[config.mk]
export PLATFORM = ihp-sg13g2
export DESIGN_NAME = dmem_arbiter
export DESIGN_NICKNAME = d
export VERILOG_FILES = /design/src/rtl/dmem_arbiter.sv
export SDC_FILE = /design/constraint.sdc
export NUM_CORES = 1
export LEC_CHECK = 0
export BUFFER_PORTS_ARGS = -buffer_cell sg13g2_buf_2
export CAP_MARGIN = 30
export CORE_ASPECT_RATIO = 0.75
export CORE_MARGIN = 20
export CORE_UTILIZATION = 45
export DETAILED_ROUTE_END_ITERATION = 10
export PLACE_DENSITY_LB_ADDON = 0.15
export SYNTH_ARGS = -nofsm -noshare
export SYNTH_HDL_FRONTEND = slang
export SYNTH_SLANG_ARGS = --single-unit
[constraint.sdc]
create_clock -name clk -period 2.4 [get_ports clk]
set_input_delay 0.24 -clock clk [delete_from_list [all_inputs] [get_ports clk]]
set_output_delay 0.24 -clock clk [all_outputs]
set_load 0.1 [all_outputs]
[src/rtl/dmem_arbiter.sv]
// rtl/dmem_arbiter.sv - data-memory arbiter between the MEM stage and a loader/debug port with a starvation guard
module dmem_arbiter #(
    parameter int STARVE_LIMIT = 4
) (
    input  logic        clk,
    input  logic        reset,
    input  logic        MemRd_MEM,
    input  logic        MemWr_MEM,
    input  logic [5:0]  Addr_MEM,
    input  logic [31:0] Din_MEM,
    output logic [31:0] Dout_MEM,
    output logic        Stall_MEM,
    input  logic        ld_valid,
    input  logic        ld_we,
    input  logic [5:0]  ld_addr,
    input  logic [31:0] ld_wdata,
    output logic        ld_ready,
    output logic        ld_rvalid,
    output logic [31:0] ld_rdata,
    output logic        MemRd,
    output logic        MemWr_final,
    output logic [5:0]  Address,
    output logic [31:0] Data_in,
    input  logic [31:0] Data_out
);

    localparam logic ST_NORMAL = 1'b0;
    localparam logic ST_FORCE  = 1'b1;
    localparam logic [4:0] LIMIT = 5'(STARVE_LIMIT);

    if (STARVE_LIMIT < 1 || STARVE_LIMIT > 15) begin : g_bad_limit
        $error("dmem_arbiter: STARVE_LIMIT must be 1..15");
    end

    logic        state_q, state_d;
    logic [3:0]  starve_q, starve_d;
    logic        ld_rvalid_q, ld_rvalid_d;
    logic [31:0] ld_rdata_q, ld_rdata_d;

    logic        pipe_req;
    logic        pipe_own;
    logic        ld_own;
    logic [4:0]  starve_inc;

    assign pipe_req   = MemRd_MEM | MemWr_MEM;
    assign starve_inc = {1'b0, starve_q} + 5'd1;

    // Ownership: pipeline has priority except in the single FORCE cycle.
    always_comb begin
        pipe_own = 1'b0;
        ld_own   = 1'b0;
        if (!reset) begin
            if (state_q == ST_FORCE) begin
                ld_own   = ld_valid;
                pipe_own = !ld_valid && pipe_req;
            end else begin
                pipe_own = pipe_req;
                ld_own   = !pipe_req && ld_valid;
            end
        end
    end

    assign ld_ready  = ld_own;
    assign Stall_MEM = !reset && (state_q == ST_FORCE) && ld_valid && pipe_req;

    always_comb begin
        MemRd       = 1'b0;
        MemWr_final = 1'b0;
        Address     = 6'd0;
        Data_in     = 32'd0;
        Dout_MEM    = 32'd0;
        if (pipe_own) begin
            MemRd       = MemRd_MEM;
            MemWr_final = MemWr_MEM;
            Address     = Addr_MEM;
            Data_in     = Din_MEM;
            Dout_MEM    = Data_out;
        end else if (ld_own) begin
            MemRd       = !ld_we;
            MemWr_final = ld_we;
            Address     = ld_addr;
            Data_in     = ld_wdata;
        end
    end

    // FORCE lasts exactly one cycle; the counter only runs while the loader is being denied.
    always_comb begin
        state_d  = ST_NORMAL;
        starve_d = 4'd0;
        if (state_q == ST_NORMAL && ld_valid && pipe_req) begin
            if (starve_inc == LIMIT) begin
                state_d = ST_FORCE;
            end else begin
                starve_d = starve_inc[3:0];
            end
        end
    end

    always_comb begin
        ld_rvalid_d = ld_own && !ld_we;
        ld_rdata_d  = ld_rvalid_d ? Data_out : ld_rdata_q;
    end

    always_ff @(posedge clk) begin
        if (reset) begin
            state_q     <= ST_NORMAL;
            starve_q    <= 4'd0;
            ld_rvalid_q <= 1'b0;
            ld_rdata_q  <= 32'd0;
        end else begin
            state_q     <= state_d;
            starve_q    <= starve_d;
            ld_rvalid_q <= ld_rvalid_d;
            ld_rdata_q  <= ld_rdata_d;
        end
    end

    assign ld_rvalid = ld_rvalid_q;
    assign ld_rdata  = ld_rdata_q;

endmodule

==> impl_results.md, run 1 <==
* Crit share post-route at 73.3%
* Resize count post-CTS at 0
* Hold Path Class: in -> reg
* H-tree levels at 3
* Residual DRC at 0
* Metal3 usage at 13.4%
* DR vias at 2525
* Pin count of the biggest net entering global routing at 9
* GRT busiest layer: Metal2
* Chip Height at 125 um
* Peak supply drop at 0.00360 V
* Inserted tap cell count at 0
* Slew margin rel. at 90.6%
* Wire per inst at 26.4 um
* Share of post-route cells with drive strength above 1 at 43.5%
* Pwr Density at 247 nW/um^2
* # diodes at 0
* Final hold slack at 0.211 ns
* CP startpoint: state_q
* Cell area after layout at 6680 um^2
* Hold violation count in the final report at 0
* Setup crit end: Data_in[21]
* Leak at 182 nW
* Metal4 GRT Util at 0.0962%
* Reg area at 1860 um^2
* Area Growth Syn to Fin at 55.5%
* Drt initial violations at 144
* WL final at 14.0 mm
* Initial antenna violation count at 0
* Postcts setup bufs at 0
* Worst slew pin tran at 0.235 ns
* Hold_buf cts at 0
* Clock skew at 0.00180 ns
* Root buffer cell: buf_4
* Syn Area/Cell at 16.8 um^2
* Setup TNS at 0 ns
* Arrival @ worst endpoint at 1.52 ns
* #FFs+latches synth at 38
* Mapped Area at 4300 um^2
* Reg2Reg Capture Point: ld_rdata[21]
* Post-DP HPWL at 12.4 mm
* Max frequency at 568 MHz
* I/O Buffers at 220
* Setup Viol. Count Final at 0
* Die area at 19100 um^2
* CTS tree: done
* Clock Sink Count at 38
* CP Max Fanout at 8
* Routing usage on Metal2 at 26.6%
* RSZ-0062 raised after global routing: false
* I/O pins at 221
* Cell row count at 21
* Multi-input combinational cell area at 2220 um^2
* Register area share after synthesis at 43.3%
* Gr usage total at 9.61%
* Placed Instance Area at 6540 um^2
* Pre-CTS WS at 0.677 ns
* Initial Utilization at 48.2%
* Fillers at 441
* Worst setup SP type: flop
* Req. time, crit path at 2.16 ns
* Ys Warns at 1
* Gpl congestion at 0.587
* Vias in the first global route at 2668
* Min Tclk post-route at 1.76 ns
* Clk buf depth at 2
* Final setup margin at 0.641 ns
* R2r worst-path depth at 6
* CP Capture Type: output pin
* Clock slew at reported path FFs at 0.04 ns
* Status: finished, final reports clean
* First-pass GRT wire length at 20.0 mm
* Core footprint at 8920 um^2
* Crit Path Category: reg -> out
* Vias per cell at 4.77
* Synth cell types at 22
* Worst R2R Setup Slack at 1.03 ns
* Nets at 643
* Pins Over Slew Limit at 0
* Max-fanout violation count at 0
* Reg2reg start: state_q
* DRT Pass-1 Iters at 4
* Remaining global-route overflow at 0
* Cts bufs inserted at 9
* Post-DRT Antenna Nets at 0
* Tot Pwr at 0.00165 W
* Clock Latency Late Sink at 0.22 ns
* Max-cap viol count at 0
* DIE WIDTH at 153 um
* Post-Synthesis Cells at 256
cell usage after synthesis:
library cell  count  area, um^2
buf_1            15         109
mux2_1           32         581
nand3b_1          1        12.7
buf_4             1        14.5
a21oi_2           1        14.5
nand2_1           1        7.26
and2_1           72         653
nor2b_1          33         299
buf_8             3        70.8
nor3_1            2        18.1
nor4_1            1        10.9
xnor2_1           2        29.0
a21oi_1           2        18.1
tiehi             1        7.26
nor2_1            5        36.3
dfrbpq_1         38        1860
nand3_1           1        9.07
a21o_1           40         508
buf_2             1        9.07
inv_1             2        10.9
or2_1             1        9.07
nand2b_1          1        9.07
per-stage QoR:
step	util, %	instances
floorplan	-	293
global placement	73.4	518
detailed placement	73.4	518
CTS	74.9	529
global route	74.9	529
finish	74.9	529
layer usage:
layer | vias up | part of all wire, % | wire (um)
Metal4 | 0 | 1.7 | 231
Metal1 | 1373 | - | -
Metal2 | 1110 | 60 | 8440
Metal5 | - | 0 | 0
Metal3 | 42 | 38 | 5310
logic make-up after synthesis:
family          Yosys count  share of synthesized area, %
compound gates           43                          12.6
xor+xnor                  2                         0.675
buf+inv                  22                          4.98
flops                    38                          43.3
mux                      32                          13.5
other cells               1                         0.169
simple gates            118                          24.8
layout by cell type, fill, tap and decap left out, types with 2 or more instances in the layout:
| master | count |
|---|---|
| a21o_1 | 40 |
| a21oi_1 | 2 |
| and2_1 | 72 |
| buf_1 | 25 |
| buf_2 | 220 |
| buf_4 | 9 |
| dfrbpq_1 | 38 |
| inv_1 | 4 |
| mux2_1 | 32 |
| nor2_1 | 5 |
| nor2b_1 | 33 |
| nor3_1 | 2 |
| tiehi | 38 |
| xnor2_1 | 2 |
flip-flops by register name, indices dropped and copies added, names as in the netlist:
signal / cells
ld_rvalid: 1
state_q: 1
ld_rdata: 32
starve_q: 4
worst min path at each step:
stage,from,end,slack (ns),cells past startpoint
finish,Data_out[16],ld_rdata[16],0.21,2
global route,Data_out[16],ld_rdata[16],0.19,2
CTS,Data_out[16],ld_rdata[16],0.20,2
global placement,starve_q[3],state_q,0.25,1
floorplan,starve_q[3],state_q,0.24,1
detailed placement,starve_q[3],state_q,0.25,1
cell type report:
cell class                 count  area share (%)
tie                           38            4.13
sequential                    38            27.9
clock inverter                 2           0.163
clock buffer                   9            1.95
timing repair buffer         245            32.6
multi-input combinational    195            33.2
inverter                       2           0.163
power by group:
| part | switching (W) | internal, W | total, W |
|---|---|---|---|
| clock | 0.000137 | 0.000140 | 0.000276 |
| combinational | 0.000363 | 0.000134 | 0.000498 |
| sequential | 0.00000429 | 0.000872 | 0.000876 |
| total | 0.000504 | 0.00115 | 0.00165 |
worst max-delay path: stages, from the launching register on:
cell and delay [ns]:
dfrbpq_1 0.19, inv_1 0.06, a21oi_2 0.13, buf_1 0.16, buf_1 0.17, buf_1 0.18
and2_1 0.12, a21o_1 0.07, buf_2 0.21
No activity file was read; power rests on OpenSTA's default activity.
==> run 2: changes to the inputs <==
--- a/config.mk
+++ b/config.mk
@@ -9,7 +9,7 @@
 export CAP_MARGIN = 30
 export CORE_ASPECT_RATIO = 0.75
 export CORE_MARGIN = 20
-export CORE_UTILIZATION = 45
+export CORE_UTILIZATION = 42
 export DETAILED_ROUTE_END_ITERATION = 10
 export PLACE_DENSITY_LB_ADDON = 0.15
 export SYNTH_ARGS = -nofsm -noshare
==> constraint.sdc (replaced) <==
create_clock -name clk -period 1.65 [get_ports clk]
set_input_delay 0.165 -clock clk [delete_from_list [all_inputs] [get_ports clk]]
set_output_delay 0.165 -clock clk [all_outputs]
set_load 0.1 [all_outputs]
==> run 2 against run 1 <==
  * Clock skew is 0.0030 ns higher
  * Global-route usage decreased by 0.62 points
  * Total power increased by 49%
  * Sequential share of layout area shrank 1.7 points
  * Flip-flop and latch count stayed put
  * Die area increased by 5.0%
  * Register-to-register slack got worse by 0.58 ns
  * Worst hold slack got worse by 0.073 ns
  * Clock power rose by 46%
  * Final area increased by 6.4%
  * Non-clock buffer count rose by 5
  * Critical path type unchanged
  * Critical endpoint is now Dout_MEM[28]
==> impl_results.md, run 2 (same netlist as run 1, synthesis figures left out) <==
* Root buffer cell: buf_4
* Chip Height at 128 um
* Status: finished, final reports clean
* Most common cell after layout, fill and taps aside: buf_2
* CTS tree: done
* DIE WIDTH at 157 um
* CP Max Fanout at 8
* Slew margin rel. at 90.6%
* Postcts setup bufs at 0
* Hold_buf cts at 0
* Placed Instance Area at 6970 um^2
* Setup crit end: Dout_MEM[28]
* Setup TNS at 0 ns
* Leak at 217 nW
* Inserted tap cell count at 0
* # diodes at 0
* Drt initial violations at 101
* Vias in the first global route at 2627
* Initial antenna violation count at 0
* I/O Buffers at 220
* Pwr Density at 346 nW/um^2
* Gr usage total at 8.99%
* CP startpoint: state_q
* R2r worst-path depth at 6
* Post-DRT Antenna Nets at 0
* Clk buf depth at 2
* Reg2reg start: state_q
* Fin cells at 534
* Wire per inst at 26.1 um
* Cts bufs inserted at 9
* Final setup margin at 0.155 ns
* Crit share post-route at 90.6%
* Clock skew at 0.00477 ns
* Peak supply drop at 0.00489 V
* Crit Path Category: reg -> out
* DR vias at 2506
* Share of post-route cells with drive strength above 1 at 43.8%
* Cell area after layout at 7110 um^2
* Multi-input combinational cell area at 2220 um^2
* Hold violation count in the final report at 0
* H-tree levels at 3
* Post-DP HPWL at 12.5 mm
* Nets at 648
* Vias per cell at 4.69
* Resize count post-CTS at 0
* Max-fanout violation count at 0
* I/O pins at 221
* Fillers at 480
* Initial Utilization at 44.3%
* Arrival @ worst endpoint at 1.33 ns
* Hold Path Class: in -> reg
* Max-cap viol count at 0
* Clock Latency Late Sink at 0.22 ns
* Worst slew pin tran at 0.237 ns
* Area Growth Syn to Fin at 65.4%
* WL final at 13.9 mm
* RSZ-0062 raised after global routing: false
* Die area at 20000 um^2
* Cell row count at 22
* Post-layout util at 73.3%
* DRT Pass-1 Iters at 4
* Reg area at 1860 um^2
* Most frequent cells in the layout: buf_2 (211), and2_1 (72), a21o_1 (40)
* Core footprint at 9700 um^2
* Remaining global-route overflow at 0
* Worst setup SP type: flop
* Reg2Reg Capture Point: ld_rdata[13]
* Req. time, crit path at 1.48 ns
* Largest register FFs at 32
* Setup Viol. Count Final at 0
* Clock slew at reported path FFs at 0.04 ns
* Clock Sink Count at 38
* Pins Over Slew Limit at 0
* First-pass GRT wire length at 19.4 mm
* CP Capture Type: output pin
* Max frequency at 669 MHz
* Pin count of the biggest net entering global routing at 9
* Placed cell count at 523
* Gpl congestion at 0.587
* Min Tclk post-route at 1.49 ns
* Residual DRC at 0
* Pre-CTS WS at 0.241 ns
* Worst R2R Setup Slack at 0.45 ns
## run 2: power by group
group          internal, W  switching [W]
sequential         0.00127     0.00000628
combinational     0.000246       0.000538
clock             0.000203       0.000199
total              0.00172       0.000744
## run 2: metrics by stage
| stage | hold WS (ns) | total power [W] |
|---|---|---|
| finish | 0.138 | 0.00246 |
| global route | 0.119 | 0.00253 |
| CTS | 0.131 | 0.00247 |
| detailed placement | 0.258 | 0.00207 |
| global placement | 0.245 | 0.00207 |
| floorplan | 0.240 | 0.00181 |
## run 2: area by class of cell
type / count / area share [%]
clock buffers: 9 / 1.84
flip-flops and latches: 38 / 26.2
clock inverters: 2 / 0.153
repair buffers: 250 / 36.6
multi-input cells: 195 / 31.2
tie cells: 38 / 3.88
inverters: 2 / 0.153
## run 2: how the worst min path moves through the flow
stage	startpoint	to	slack, ns	cells past startpoint
2_1_floorplan	starve_q[3]	state_q	0.24	1
3_3_place_gp	starve_q[3]	state_q	0.24	1
3_5_place_dp	starve_q[3]	state_q	0.26	1
4_1_cts	Data_out[25]	ld_rdata[25]	0.13	2
5_1_grt	Data_out[7]	ld_rdata[7]	0.12	2
6_report	Data_out[1]	ld_rdata[1]	0.14	2
## run 2: critical path, cell delays in order, from the launching register on
cell	delay, ns
dfrbpq_1	0.18
a21oi_1	0.06
and2_1	0.16
buf_1	0.18
buf_1	0.18
and2_1	0.12
buf_2	0.22
## run 2: metal layers
metal | routed length [um] | track usage (%) | vias to the layer above | share of wire [%]
Metal1 | - | - | 1386 | -
Metal2 | 8460 | 24.4 | 1095 | 61
Metal3 | 5350 | 13.0 | 25 | 38
Metal4 | 123 | 0 | 0 | 0.88
Metal5 | 0 | 0 | - | 0
==> run 3: changes to the inputs <==
--- a/config.mk
+++ b/config.mk
@@ -5,12 +5,12 @@
 export SDC_FILE = /design/constraint.sdc
 export NUM_CORES = 1
 export LEC_CHECK = 0
-export BUFFER_PORTS_ARGS = -buffer_cell sg13g2_buf_2
 export CAP_MARGIN = 30
 export CORE_ASPECT_RATIO = 0.75
 export CORE_MARGIN = 20
-export CORE_UTILIZATION = 42
+export CORE_UTILIZATION = 63
 export DETAILED_ROUTE_END_ITERATION = 10
+export DONT_BUFFER_PORTS = 1
 export PLACE_DENSITY_LB_ADDON = 0.15
 export SYNTH_ARGS = -nofsm -noshare
 export SYNTH_HDL_FRONTEND = slang
==> run 3 against run 2 <==
  * Via count shrank 2.9%
  * Core utilization grew 21 points
  * Combinational power fell by 10%
  * Wire length increased by 7.3%
  * Register-to-register slack lost 0.05 ns
  * Clock power grew 5.5%
  * Count of clock-buffer cells in the layout unchanged
  * Flip-flop and latch count unchanged
  * Critical path type unchanged
  * Largest cell class is now multi-input combinational cells
  * Largest power group unchanged
==> impl_results.md, run 3 (same netlist as run 1, synthesis figures left out) <==
* Slew margin rel. at 82.0%
* Max incr delay on CP at 0.19 ns
* Min Tclk post-route at 1.55 ns
* CP Capture Type: output pin
* Pre-CTS WS at 0.324 ns
* Max-fanout violation count at 0
* Arrival @ worst endpoint at 1.38 ns
* Hold_buf cts at 0
* Die area at 15100 um^2
* I/O pins at 221
* Post-DRT Antenna Nets at 0
* Req. time, crit path at 1.48 ns
* Hold Path Cell Cnt at 1
* Peak supply drop at 0.00688 V
* Setup Viol. Count Final at 0
* Max-cap viol count at 0
* Vias in the first global route at 2502
* Fraction of power spent switching nets at 30.9%
* Most frequent cells in the layout: and2_1 (72), buf_1 (54), a21o_1 (40)
* Vias per cell at 5.88
* Reg2Reg Capture Point: ld_rdata[15]
* Leak at 93.4 nW
* Gpl congestion at 0.609
* Reg area at 1860 um^2
* Clock network power share at 17.7%
* Sequential power share at 53.1%
* Initial Utilization at 66.5%
* Post-DP HPWL at 12.1 mm
* Clock Latency Late Sink at 0.23 ns
* Final setup margin at 0.100 ns
* Hold violation count in the final report at 0
* Psw at 0.000743 W
* Reg2reg start: state_q
* WL final at 15.0 mm
* Comb pwr share at 29.3%
* Pwr Density at 396 nW/um^2
* Most common cell after layout, fill and taps aside: and2_1
* Setup TNS at 0 ns
* DIE WIDTH at 135 um
* Largest register FFs at 32
* Worst slew pin tran at 0.451 ns
* Wire per inst at 36.1 um
* Gr usage total at 13.6%
* CP startpoint: state_q
* Remaining global-route overflow at 0
* Residual DRC at 0
* Pins Over Slew Limit at 0
* DRT Pass-1 Iters at 4
* Clock slew at reported path FFs at 0.04 ns
* Worst setup SP type: flop
* Setup crit end: Data_in[4]
* R2r worst-path depth at 5
* CP Max Fanout at 8
* Fillers at 143
* Crit share post-route at 93.9%
* Crit Path Category: reg -> out
* Multi-input combinational cell area at 2220 um^2
* H-tree levels at 3
* Share of post-route cells with drive strength above 1 at 20.8%
* CTS tree: done
* Drt initial violations at 135
* Cell row count at 18
* Critical-path cell list: inv_1 -> a21oi_2 -> buf_2 -> buf_1 -> buf_1 -> and2_1 -> a21o_1 -> buf_8
* Pin count of the biggest net entering global routing at 35
* Inserted tap cell count at 0
* Root buffer cell: buf_4
* Slowest cell on the critical path: dfrbpq_1
* Worst R2R Setup Slack at 0.40 ns
* Hold Path Class: in -> reg
* RSZ-0062 raised after global routing: false
* Chip Height at 112 um
* Cell area after layout at 6070 um^2
* I/O Buffers at 0
* Area Growth Syn to Fin at 41.2%
* Cts bufs inserted at 9
* Tot Pwr at 0.00241 W
* Status: finished, final reports clean
* Max frequency at 645 MHz
* Core footprint at 6470 um^2
* Clock skew at 0.00422 ns
* Initial antenna violation count at 0
* Internal power at 0.00166 W
* Placed Instance Area at 5930 um^2
* Final hold slack at 0.0617 ns
* First-pass GRT wire length at 21.4 mm
* Nets at 528
* Clk buf depth at 2
* DR vias at 2433
* Resize count post-CTS at 0
* Postcts setup bufs at 0
* Clock Sink Count at 38
* # diodes at 0
* Most frequent CP cell: buf_1
==> run 3: cell count changes in the layout (fill, tap and decap cells not counted) <==
cell,previous run,this run
buf_16,9,0
buf_4,9,23
buf_2,211,34
buf_8,4,28
buf_1,26,54
==> run 3: layout make-up <==
class | count | share of cell area [%]
Timing Repair Buffer | 130 | 25.8
Clock buffer | 9 | 2.15
Inverter | 2 | 0.179
Sequential cell | 38 | 30.7
Clock inverter | 2 | 0.179
Tie cell | 38 | 4.54
Multi-Input combinational cell | 195 | 36.5
==> run 3: per-layer routing <==
metal / up-vias / GRT usage (%) / wire length (um)
Metal1: 1148 / - / -
Metal3: 113 / 18.8 / 5930
Metal4: 0 / 0.659 / 735
Metal2: 1172 / 37.4 / 8290
Metal5: - / 0 / 0
==> run 3: power groups by stage <==
stage | combinational, W | sequential, W | clock (W)
after floorplan | 0.000462 | 0.00135 | 0
after global placement | 0.000688 | 0.00129 | 0
after detailed placement | 0.000697 | 0.00129 | 0
after CTS | 0.000702 | 0.00128 | 0.000424
after global routing | 0.000723 | 0.00128 | 0.000457
final | 0.000704 | 0.00128 | 0.000425
==> run 3: worst min path at each step <==
stage	from	to	slack (ns)
floorplan	starve_q[3]	state_q	0.24
finish	Data_out[10]	ld_rdata[10]	0.06
CTS	Data_out[8]	ld_rdata[8]	0.05
global route	Data_out[20]	ld_rdata[20]	0.03
detailed placement	starve_q[3]	state_q	0.25
global placement	starve_q[3]	state_q	0.24
==> run 3: worst max-delay path, delay by kind of cell (launching register included) <==
kind	cells	cell delay [ns]
buffers and inverters	5	0.62
AO/OA/AOI/OAI	2	0.21
flip-flops	1	0.19
AND/OR/NAND/NOR	1	0.13
==> run 3: through the flow <==
step,instances,util (%)
2_1_floorplan,293,-
3_3_place_gp,403,91.7
3_5_place_dp,403,91.7
4_1_cts,414,93.9
5_1_grt,414,93.9
6_report,414,93.9
